**src/rtl/alu_seq.sv**
```systemverilog
// alu_seq: registered ALU with carry/zero flags, rotate-by-any-amount and an
// iterative shift-add multiplier producing a 2*WIDTH-bit product.
//
// Ports:
//   clk          rising-edge clock
//   reset        asynchronous active-high reset
//   start        operation request, accepted only while busy=0
//   op[3:0]      operation code
//   rs           destination for single-cycle ops (0: r_out, 1: s_out)
//   x, y         operands, sampled when start is accepted
//   r_out, s_out result registers (MUL: low half / high half)
//   carry, zero  status flags
//   busy         multiply in progress
//   done         one-cycle pulse after a result has been written
module alu_seq #(
  parameter int WIDTH = 8,
  parameter int CNT_W = $clog2(WIDTH + 1)
) (
  input  logic             clk,
  input  logic             reset,
  input  logic             start,
  input  logic [3:0]       op,
  input  logic             rs,
  input  logic [WIDTH-1:0] x,
  input  logic [WIDTH-1:0] y,
  output logic [WIDTH-1:0] r_out,
  output logic [WIDTH-1:0] s_out,
  output logic             carry,
  output logic             zero,
  output logic             busy,
  output logic             done
);

  localparam logic [3:0]       OP_MUL   = 4'd11;
  localparam logic [CNT_W-1:0] CNT_INIT = CNT_W'(WIDTH);
  localparam logic [CNT_W-1:0] CNT_ONE  = CNT_W'(1);
  localparam logic [WIDTH:0]   W_VEC    = (WIDTH + 1)'(WIDTH);

  typedef enum logic {IDLE, MUL} state_t;

  state_t             state, state_next;
  logic [WIDTH-1:0]   mcand;
  logic [WIDTH-1:0]   mplier;
  logic [WIDTH-1:0]   acc;
  logic [CNT_W-1:0]   cnt;
  logic [WIDTH:0]     mul_sum;
  logic [2*WIDTH-1:0] prod;
  logic [WIDTH:0]     alu_res;

  // Single-cycle result: bit WIDTH is the carry, low bits are the result.
  function automatic logic [WIDTH:0] alu(input logic [3:0] code,
                                         input logic [WIDTH-1:0] a,
                                         input logic [WIDTH-1:0] b);
    logic [WIDTH:0]     r;
    logic [WIDTH:0]     amt;
    logic [2*WIDTH-1:0] dbl;
    logic [2*WIDTH-1:0] rot;
    r   = '0;
    amt = {1'b0, b} % W_VEC;
    dbl = {a, a};
    rot = '0;
    case (code)
      4'd0:  r[WIDTH-1:0] = a & b;
      4'd1:  r[WIDTH-1:0] = a | b;
      4'd2:  r[WIDTH-1:0] = ~a;
      4'd3:  r[WIDTH-1:0] = a ^ b;
      4'd4:  r = {a[0], b[0], a[WIDTH-1:1]};
      4'd5:  r = {a[WIDTH-1], a[WIDTH-2:0], b[WIDTH-1]};
      4'd6: begin
        rot = dbl >> amt;
        r[WIDTH-1:0] = rot[WIDTH-1:0];
      end
      4'd7: begin
        rot = dbl << amt;
        r[WIDTH-1:0] = rot[2*WIDTH-1:WIDTH];
      end
      4'd8:  r = {1'b0, a} + {1'b0, b};
      // Carry out of x + ~y + 1 is the "no borrow" indication.
      4'd9:  r = {1'b0, a} + {1'b0, ~b} + {{WIDTH{1'b0}}, 1'b1};
      4'd10: r[0] = (a == b);
      4'd12: begin
        for (int i = 0; i < WIDTH; i++) r[i] = a[WIDTH-1-i];
      end
      4'd13: r[0] = ^a;
      default: r = '0;
    endcase
    return r;
  endfunction

  assign alu_res = alu(op, x, y);

  // One shift-add step: conditional add into the upper half, with the add
  // carry kept in bit WIDTH so the following right shift brings it down.
  assign mul_sum = {1'b0, acc} + (mplier[0] ? {1'b0, mcand} : '0);
  assign prod    = {mul_sum, mplier[WIDTH-1:1]};

  always_ff @(posedge clk or posedge reset) begin
    if (reset) state <= IDLE;
    else       state <= state_next;
  end

  always_comb begin
    state_next = state;
    case (state)
      IDLE: if (start && op == OP_MUL) state_next = MUL;
      MUL:  if (cnt == CNT_ONE)        state_next = IDLE;
      default: state_next = IDLE;
    endcase
  end

  always_comb begin
    busy = (state == MUL);
  end

  always_ff @(posedge clk or posedge reset) begin
    if (reset) begin
      r_out  <= '0;
      s_out  <= WIDTH'(1);
      carry  <= 1'b0;
      zero   <= 1'b0;
      done   <= 1'b0;
      mcand  <= '0;
      mplier <= '0;
      acc    <= '0;
      cnt    <= '0;
    end else begin
      done <= 1'b0;
      case (state)
        IDLE: begin
          if (start) begin
            if (op == OP_MUL) begin
              mcand  <= x;
              mplier <= y;
              acc    <= '0;
              cnt    <= CNT_INIT;
            end else begin
              if (rs) s_out <= alu_res[WIDTH-1:0];
              else    r_out <= alu_res[WIDTH-1:0];
              carry <= alu_res[WIDTH];
              zero  <= (alu_res[WIDTH-1:0] == '0);
              done  <= 1'b1;
            end
          end
        end
        MUL: begin
          acc    <= mul_sum[WIDTH:1];
          mplier <= {mul_sum[0], mplier[WIDTH-1:1]};
          cnt    <= cnt - CNT_ONE;
          // Last iteration: the shifted value is the finished product.
          if (cnt == CNT_ONE) begin
            r_out <= prod[WIDTH-1:0];
            s_out <= prod[2*WIDTH-1:WIDTH];
            carry <= 1'b0;
            zero  <= (prod == '0);
            done  <= 1'b1;
          end
        end
        default: ;
      endcase
    end
  end

endmodule

```
**config.mk**
```make
export PLATFORM = asap7
export DESIGN_NAME = alu_seq
export DESIGN_NICKNAME = d
export VERILOG_FILES = /design/src/rtl/alu_seq.sv
export SDC_FILE = /design/constraint.sdc
export NUM_CORES = 1
export LEC_CHECK = 0
export BUFFER_PORTS_ARGS = -buffer_cell BUFx3_ASAP7_75t_R
export CAP_MARGIN = 40
export CORE_ASPECT_RATIO = 0.9
export CORE_MARGIN = 2
export CORE_UTILIZATION = 25
export CORNER = BC
export DETAILED_ROUTE_END_ITERATION = 7
export HOLD_SLACK_MARGIN = 3.0
export PLACE_DENSITY = 0.44
export SLEW_MARGIN = 20
export SYNTH_ARGS = -nofsm -noshare
export SYNTH_HDL_FRONTEND = slang
export SYNTH_SLANG_ARGS = --single-unit
```
**constraint.sdc**
```tcl
# times in ps, capacitances in fF
create_clock -name clk -period 260 [get_ports clk]
set_input_delay 0 -clock clk [delete_from_list [all_inputs] [get_ports clk]]
set_output_delay 0 -clock clk [all_outputs]
set_load 1 [all_outputs]
```
# --- Word-level counts from Yosys, hierarchy flattened ---
# Index checks and enable logic that the tools add are counted.
word_totals:
  register_bits: 48
  out_inout_bits: 20
classes:
  eq_ne: 21
  n_bitwise: 6
  muxes: 38
  n_shift: 2
  n_addsub: 5
  reduce_logical: 10
op_table:
  columns: ["cell", "n"]
  rows:
  - ["$mux 8", 13]
  - ["$pmux 7 s11", 1]
  - ["$pmux 8 s2", 4]
  - ["$add 8x8->9", 3]
  - ["$eq 4x4->1 const B", 6]
  - ["$eq 4x3->1 const B", 4]
  - ["$logic_not 16->1", 1]
  - ["$not 8->8", 2]
  - ["$shl 16x3->16", 1]
  - ["$shr 16x3->8", 1]
  - ["$pmux 1 s13", 1]
  - ["$mux 1", 11]
  - ["$ne 2x2->1 const B", 5]
  - ["$add 9x1->9 const B", 1]
  - ["$and 8x8->8", 1]
  - ["$eq 4x1->1 const B", 2]
  - ["$eq 4x2->1 const B", 2]
  - ["$eq 8x8->1", 1]
  - ["$logic_not 8->1", 1]
  - ["$mux 4", 2]
  - ["$or 8x8->8", 1]
  - ["$pmux 1 s2", 4]
  - ["$pmux 4 s2", 1]
  - ["$reduce_and 4->1", 2]
  - ["other kinds (10)", 11]

# --- Logic depth before layout (Yosys ltp) ---
# Gate-level depths: netlist of run 1.
logic_depth:
  depth_word: 8
  depth_mapped: 12
  mapped_depth_nobuf: 11

# --- Worst setup path after synthesis of run 1 ---
# No wires, ideal clock.
synth_timing:
  path_type: "register to register"
  from: "register mplier[0]"
  to: "register zero"
  path_slack_ps: -32.8
  required_time_ps: 244.6
  setup_ps: 15.4
  stages_incl_launch_ff: 12
  t_arrival_ps: 277.4
  n_path_buf: 1
  cell_sequence: "DFFASRHQNx1 BUFx3 OR4x1 MAJx2 AND2x2 FAx1 INVx1 AND5x1 AND5x1 NAND2x1 OR3x1 AOI22x1"
synth_via:
  elab_chain_len: 5
synth_lines:
  columns: ["item", "line", "rtl"]
  rows:
  - ["start: declaration", "43", "logic [WIDTH-1:0] mplier;"]
  - ["start signal: assignment", "133", "mplier <= y;"]
  - ["start signal: assignment", "147", "mplier <= {mul_sum[0], mplier[WIDTH-1:1]};"]
  - ["$mux 8", "94", "assign mul_sum = {1'b0, acc} + (mplier[0] ? {1'b0, mcand} : '0);"]
  - ["$add 8x8->9", "94", null]
  - ["$logic_not 16->1", "154", "zero <= (prod == '0);"]
  - ["$mux 1", "150", "if (cnt == CNT_ONE) begin"]
  - ["$pmux 1 s2", "128", "case (state)"]
  - ["end signal: assignment", "140", "zero <= (alu_res[WIDTH-1:0] == '0);"]
  - ["end signal: assignment", "154", null]
  - ["end: declaration", "29", "output logic zero,"]
# No other way between the ends. The select of a mux whose other input is x is not followed.
# A chain may end at the register's enable or synchronous reset.

# --- Final worst setup path of run 1 ---
# Same ends and word-level chain as after synthesis.

==> reports/results.tsv, run 1 <==
metric	value	unit
outcome	complete, but fails checks	
failed_checks	setup timing	
crit_start	mplier[0]	
postSynthAreaPerCell	0.124	µm²
numCtsBuffers	5	
initial_core_util	0.255	
critPathArrivalTime	304	ps
swShare	0.395	
clkPwrFrac	0.060	
place_ws	-17.9	ps
netlist_top_cells_count	INVx1, OA211x2, DFFASRHQNx1, AO21x1, BUFx2	
syn-cell-area	75.2	µm²
grt_pass1_wl	3340	µm
place.gp.congestion	0.604	
cp.depth	10	
dieArea	456	µm²
ys.flop_type	DFFASRHQNx1	
cts-root-buf	BUFx4	
final_layout_size_suffix_gt1_frac	0.448	
vias	6629	
cp-start-kind	register	
rsz0062_at_grt	yes	
setup_viol	4	
grt_pass1_vias	5836	
worst_pin_slew	137	ps
slew_headroom	0.573	
grt_max_degree	49	
switchingPower	941	µW
overflow	0	
yosysTopAreaCell	DFFASRHQNx1	
clk-insertion-delay-late	45	ps
max_freq	3650	MHz
criticalPathCategory	register to register	
wire_per_inst	2.59	µm
antenna_cells	0	
worst_path_largest_cell_delay	50	ps
synth_seq_cells	48	
cts_tree	done	
syn_inst	607	
dr_wl_m3	1070	µm
async_flop_share	1.00	
hold_viol_final	0	
seq_power_share	0.250	
pwr-share-comb	0.690	
reg2reg_depth	10	
grt_util_all_layers	0.0574	
worst_r2r_endpoint	zero	
worst_path_most_repeated_cell	AND5x1	
portBuffers	43	
endpoint_kind	register	
r2r_start	mplier[0]	
p_leak	0.0543	µW
synth.top_cell.area_share	0.242	
intPower	1440	µW
crit_path_max_fanout	5	
place_area	86.7	µm²
final.fill_count	1382	
fp.coreArea	295	µm²
required	290	ps
ir_drop	6.41	mV
critPathTopFamily	simple AND/OR/NAND/NOR gates	
drcViolationCount	0	
reg2reg_slack	-14	ps
ys_types	42	
final_area	89.7	µm²
finClkSkew	3.86	ps
max_cap_viol_count	0	
wl_m4	170	µm
layout_setup_ws	-13.8	ps
synth_top_cells_by_area	DFFASRHQNx1, OA211x2, AO21x1, XNOR2x2, NAND2x1	
nets	776	
drv_slew	0	
wl_m2	935	µm
min_period_over_period	1.05	
hpwl	1740	µm
powerDensity	26500	nW/µm²
hold_class	input pin to asynchronous set/reset pin	
yosysWarningCount	1	
cts_buffer_depth	2	
vias_per_cell	7.64	
firstDrtPassIters	4	
synth.most_common_cell	INVx1	
slowest_stage	DFFASRHQNx1	
drt_iter0_drc	193	
dieWidth	22.3	µm
htree_levels	2	
area_delta_synth_final	19.3	%
die_y	20.5	µm
rows	60	
worst-path-buf-inv	2	
path_cells	BUFx6f, OR4x1, AND2x4, FAx1, INVx1, AND5x1, AND5x1, NAND2x1, OR3x1, AOI22x1	
wl	2240	µm
clock_sinks	48	
clk_pin_slew_worst_paths	20	ps
postRouteAntennaNets	0	
ios	44	
yosysSeqAreaShare	0.242	
min_period	274	ps
[routing by layer]
layer  part of all wire  global-route usage
M5                0.032              0.0143
M7                    0                   0
M2                 0.42               0.138
M6                    0                   0
M4                0.076              0.0131
M3                 0.48               0.113
[through the flow]
| step | TNS (ps) | power, µW | hold slack [ps] | instances | utilization |
|---|---|---|---|---|---|
| 2_1_floorplan | -56.3 | 1780 | 16.1 | 654 | - |
| 3_3_place_gp | -16.1 | 2200 | 27.2 | 834 | 0.294 |
| 3_5_place_dp | -21.1 | 2200 | 27.5 | 834 | 0.294 |
| 4_1_cts | -22.9 | 2380 | 3.90 | 866 | 0.304 |
| 5_1_grt | -70.7 | 2480 | 5.16 | 868 | 0.304 |
| 6_report | -31.1 | 2380 | 6.33 | 868 | 0.304 |
[state kept, by name (all words and copies together) (netlist names)]
signal / flops
carry: 1
acc: 8
busy: 1
s_out: 8
mplier: 8
r_out: 8
done: 1
cnt: 4
zero: 1
mcand: 8
[power groups by stage]
stage / clock network [µW] / logic (µW) / registers (µW)
after floorplan: 0 / 1180 / 601
after global placement: 0 / 1590 / 603
after detailed placement: 0 / 1600 / 604
after CTS: 147 / 1640 / 596
after global routing: 155 / 1720 / 605
final: 143 / 1640 / 595
[tightest hold or removal path, delay by kind of cell]
family | cells | cell delay [ps]
buffers and inverters | 5 | 77
[what timing repair did]
item / in CTS / in global routing
gates resized for setup: 6 / 2
hold endpoints to repair: 61 / 0
endpoints found under the setup margin: 3 / 5
pin swaps: 12 / 11
setup buffers: 3 / 2
hold buffers: 22 / 0
[layout by cell type, fill, tap and decap left out, types with 14 or more instances in the layout]
cell and n:
TIEHIx1 48, AO21x1 47, BUFx2 22, NAND2x1 34, AND2x2 23, BUFx3 103, AOI22x1 17, AND4x1 17
OAI21x1 14, OR2x2 29, OA21x2 26, INVx1 61, DFFASRHQNx1 48, XNOR2x2 21, OA211x2 50, OR4x1 14
AND3x1 16, OR3x1 27
[cell families (layout without fill, tap and decap cells)]
logic type | after synthesis | count (layout) | synth area share
compound gates | 215 | 215 | 0.345
simple gates | 183 | 183 | 0.224
buf+inv | 113 | 207 | 0.0905
flops | 48 | 48 | 0.242
xor+xnor | 32 | 32 | 0.0682
fa+ha+maj | 15 | 15 | 0.0300
other cells | 1 | 48 | 0.000581
[worst max-delay path by stage]
stage | slack (ps) | endpoint
final | -14 | zero
after global routing | -26 | zero
after CTS | -14 | zero
after detailed placement | -18 | zero
after global placement | -16 | zero
after floorplan | -25 | zero
[layout make-up]
cell class,count,area (µm²),area share
clock buffers,5,0.510,0.00569
clock inverters,2,0.146,0.00162
inverters,65,2.90,0.0323
multi-input cells,445,50.3,0.561
flip-flops and latches,48,18.2,0.203
well taps,120,3.50,0.0390
tie cells,48,2.10,0.0234
repair buffers,135,12.0,0.134
Note: power is estimated with default switching activity, not from simulation.
==> run 2, diff against run 1 <==
- CORE_ASPECT_RATIO: 0.9 -> 1.75
- CORE_UTILIZATION: 25 -> 45
- PLACE_DENSITY: 0.44 -> 0.68
==> run 2 against run 1 <==
Effect of this change:
- the flow still finishes with violations (setup timing)
- die area down 36%
- first-iteration DRC count up 2.1%
- clock power grew 15%
- cell area is 0.49% lower
- clock skew is 0.86 ps lower
- power decreased by 0.13%
- clock-buffer cell count is 1 higher
- critical endpoint unchanged
- largest power group unchanged
==> reports/results.tsv, run 2 (synthesis gave the netlist of run 1 again) <==
metric	value	unit
overflow	0	
ios	44	
dieWidth	13.8	µm
initial_core_util	0.462	
finClkSkew	3.00	ps
rows	62	
area_delta_synth_final	18.7	%
cts_buffer_depth	2	
worst_pin_slew	137	ps
setup_tns	-44.4	ps
final_common_cell	BUFx3	
final_util	0.549	
cp-start-kind	register	
layout_common_cells	BUFx3, INVx1, OA211x2	
firstDrtPassIters	4	
required	291	ps
cts_tree	done	
min_period_over_period	1.10	
clk_pin_slew_worst_paths	21	ps
vias	6452	
max_freq	3510	MHz
final_layout_size_suffix_gt1_frac	0.444	
clock_sinks	48	
hold_viol_final	0	
cts-root-buf	BUFx4	
setup_viol	5	
place.gp.congestion	0.570	
grt_pass1_wl	3130	µm
slew_headroom	0.572	
crit_end	zero	
portBuffers	43	
grt_util_all_layers	0.0823	
vias_per_cell	7.43	
clk-insertion-delay-late	44	ps
antenna_cells	0	
stdcell_count	868	
htree_levels	2	
dp.cells	834	
fp.coreArea	163	µm²
p_leak	0.0537	µW
grt_pass1_vias	5962	
reg2reg_slack	-25	ps
worst_r2r_endpoint	zero	
endpoint_kind	register	
outcome	complete, but fails checks	
grt_max_degree	36	
wire_per_inst	2.36	µm
failed_checks	setup timing	
drv_slew	0	
crit_path_max_fanout	3	
layout_setup_ws	-25.1	ps
wl	2050	µm
die_y	21.1	µm
drcViolationCount	0	
postRouteAntennaNets	0	
crit_start	mplier[0]	
r2r_start	mplier[0]	
rsz0062_at_grt	yes	
nets	771	
hold_path_depth	5	
drt_iter0_drc	197	
numCtsBuffers	5	
critPathArrivalTime	316	ps
hpwl	1650	µm
reg2reg_depth	11	
max_cap_viol_count	0	
hold_class	input pin to register	
ir_drop	9.73	mV
min_period	285	ps
dieArea	291	µm²
final_area	89.3	µm²
criticalPathCategory	register to register	
place_area	86.4	µm²
hold_slack	5.11	ps
powerDensity	26600	nW/µm²
run 2: critical path, cell delays in order (launching register included):
cell and delay [ps]:
DFFASRHQNx1 50, BUFx3 18, OR2x2 18, MAJx2 23, AND2x4 15, FAx1 37, INVx1 15, AND5x1 28
AND5x1 28, NAND2x1 7, OR3x1 21, AOI22x1 11
run 2: timing repair:
item                                    4_1_cts  5_1_grt
setup buffers                                 1        1
cloned                                        0        0
pin swaps                                    12        6
endpoints found under the setup margin        5        5
resized for setup                             3        0
hold buffers                                 25        0
hold endpoints to repair                     35        0
run 2: cell type report:
class | count | area, µm²
multi-input combinational | 445 | 50.3
tie | 48 | 2.10
timing repair buffer | 130 | 11.3
clock buffer | 6 | 0.685
clock inverter | 2 | 0.175
sequential | 48 | 18.2
inverter | 65 | 2.89
tap | 124 | 3.62
fill | 900 | 73.4
run 2: worst min path at each step:
stage,start,endpoint,slack [ps]
floorplan,start,carry,16
global placement,x[0],mcand[0],21
detailed placement,x[0],mcand[0],21
CTS,y[5],mplier[5],4
global route,start,carry,6
finish,y[5],mplier[5],5
run 2: power by group:
group | switching (µW) | internal [µW] | leakage (µW)
clock network | 95.5 | 68.6 | 0.000663
logic | 732 | 883 | 0.0474
registers | 120 | 479 | 0.00569
run 2: per-stage QoR:
step | setup slack (ps) | total power (µW)
after floorplan | -25.1 | 1780
after global placement | -20.1 | 2180
after detailed placement | -20.0 | 2200
after CTS | -23.0 | 2380
after global routing | -32.4 | 2460
final | -25.1 | 2380
run 2: routing by layer:
| metal | track usage | wire length, µm | up-vias |
|---|---|---|---|
| M7 | 0 | 0 | - |
| M6 | 0 | 0 | 0 |
| M5 | 0.0296 | 91 | 0 |
| M4 | 0.0117 | 143 | 43 |
| M3 | 0.203 | 1200 | 365 |
| M2 | 0.146 | 615 | 3622 |
| M1 | - | - | 2422 |
==> run 3, diff against run 2 <==
- ABC_CLOCK_PERIOD_IN_PS: not set -> 260
- MAX_ROUTING_LAYER: not set -> M5
==> run 3 against run 2 <==
Effect of this change:
- the flow still finishes with violations (setup timing)
- critical endpoint unchanged
- global-route usage rose by 2.4 points
- sequential power barely moved
- combinational power rose by 3%
==> reports/results.tsv, run 3 (synthesis gave the netlist of run 1 again) <==
metric	value	unit
outcome	complete, but fails checks	
failed_checks	setup timing	
cts_buffer_depth	2	
criticalPathCategory	register to register	
p_leak	0.0540	µW
required	290	ps
clock_sinks	48	
final_layout_size_suffix_gt1_frac	0.447	
reg2reg_slack	-16	ps
worst_r2r_endpoint	zero	
firstDrtPassIters	4	
min_period_over_period	1.06	
rsz0062_at_grt	yes	
place.gp.congestion	0.641	
max_cap_viol_count	0	
layout_setup_ws	-16.1	ps
clk_pin_slew_worst_paths	19	ps
hold_slack	6.09	ps
hold_viol_final	0	
postRouteAntennaNets	0	
ios	44	
reg2reg_depth	10	
cts-root-buf	BUFx4	
setup_viol	4	
wire_per_inst	2.34	µm
worst-path-buf-inv	2	
htree_levels	2	
clk-insertion-delay-late	43	ps
grt_max_degree	36	
final_area	89.7	µm²
slowest_stage	DFFASRHQNx1	
hold_path_depth	5	
vias	6496	
hpwl	1630	µm
min_period	276	ps
worst_path_largest_cell_delay	49	ps
drv_slew	0	
grt_util_all_layers	0.106	
finClkSkew	2.23	ps
drcViolationCount	0	
crit_path_max_fanout	5	
holdPathEnd	mplier[5]	
initial_core_util	0.462	
final_common_cell	BUFx3	
ir_drop	11.3	mV
powerDensity	27000	nW/µm²
numCtsBuffers	5	
grt_pass1_wl	3090	µm
hold_class	input pin to register	
layout_common_cells	BUFx3, INVx1, OA211x2	
wl	2040	µm
antenna_cells	0	
portBuffers	43	
overflow	0	
setup_tns	-33.6	ps
path_cells	BUFx3, OR4x1, AND2x4, FAx1, INVx1, AND5x1, AND5x1, NAND2x1, OR3x1, AOI22x1	
dieArea	291	µm²
worst_pin_slew	137	ps
drt_iter0_drc	157	
vias_per_cell	7.46	
cp-start-kind	register	
r2r_start	mplier[0]	
endpoint_kind	register	
fp.coreArea	163	µm²
slew_headroom	0.572	
critPathTopFamily	simple AND/OR/NAND/NOR gates	
min-delay-start	y[5]	
dieWidth	13.8	µm
max_freq	3620	MHz
cts_tree	done	
area_delta_synth_final	19.2	%
final_util	0.551	
critPathArrivalTime	306	ps
grt_pass1_vias	5845	
final.fill_count	864	
worst_path_most_repeated_cell	AND5x1	
nets	775	
rows	62	
place_area	86.4	µm²
die_y	21.1	µm
run 3: area by class of cell:
class                           instances  area (µm²)  area share
Inverter                               65        2.90      0.0324
Sequential cell                        48        18.2       0.203
Clock buffer                            7       0.816     0.00910
Tie cell                               48        2.10      0.0234
Timing Repair Buffer                  134        11.7       0.131
Tap cell                              124        3.62      0.0403
Multi-Input combinational cell        445        50.3       0.561
run 3: per-layer routing:
layer,wire length (µm),global-route usage
M7,0,-
M6,0,-
M5,69,0.0252
M4,143,0.0111
M3,1230,0.206
M2,600,0.144
run 3: timing repair:
action | in CTS | in global routing
resized for setup | 1 | 1
endpoints found under the setup margin | 5 | 5
pin swaps | 4 | 9
hold buffers | 25 | 0
hold endpoints to repair | 34 | 0
setup buffers | 4 | 4
run 3: worst max-delay path by stage:
stage / from / end / depth (start not counted)
floorplan: mplier[0] / zero / 11
global placement: acc[0] / zero / 10
detailed placement: acc[0] / zero / 10
CTS: mplier[0] / zero / 10
global route: mplier[0] / zero / 10
finish: mplier[0] / zero / 10
run 3: power breakdown:
group,total [µW],internal [µW],switching [µW]
Sequential,596,479,116
Clock,161,77.1,83.5
Combinational,1660,915,747
run 3: worst register-to-register path, stage by stage, from the launching register on:
cell,delay (ps)
DFFASRHQNx1,49
BUFx3,21
OR4x1,31
AND2x4,17
FAx1,38
INVx1,15
AND5x1,28
AND5x1,28
NAND2x1,7
OR3x1,21
AOI22x1,11
run 3: metrics by stage:
| stage | instances | worst slack, ps | total power (µW) |
|---|---|---|---|
| after floorplan | 654 | -25.1 | 1780 |
| after global placement | 833 | -15.9 | 2180 |
| after detailed placement | 833 | -17.8 | 2200 |
| after CTS | 869 | -13.4 | 2390 |
| after global routing | 871 | -24.3 | 2500 |
| final | 871 | -16.1 | 2420 |
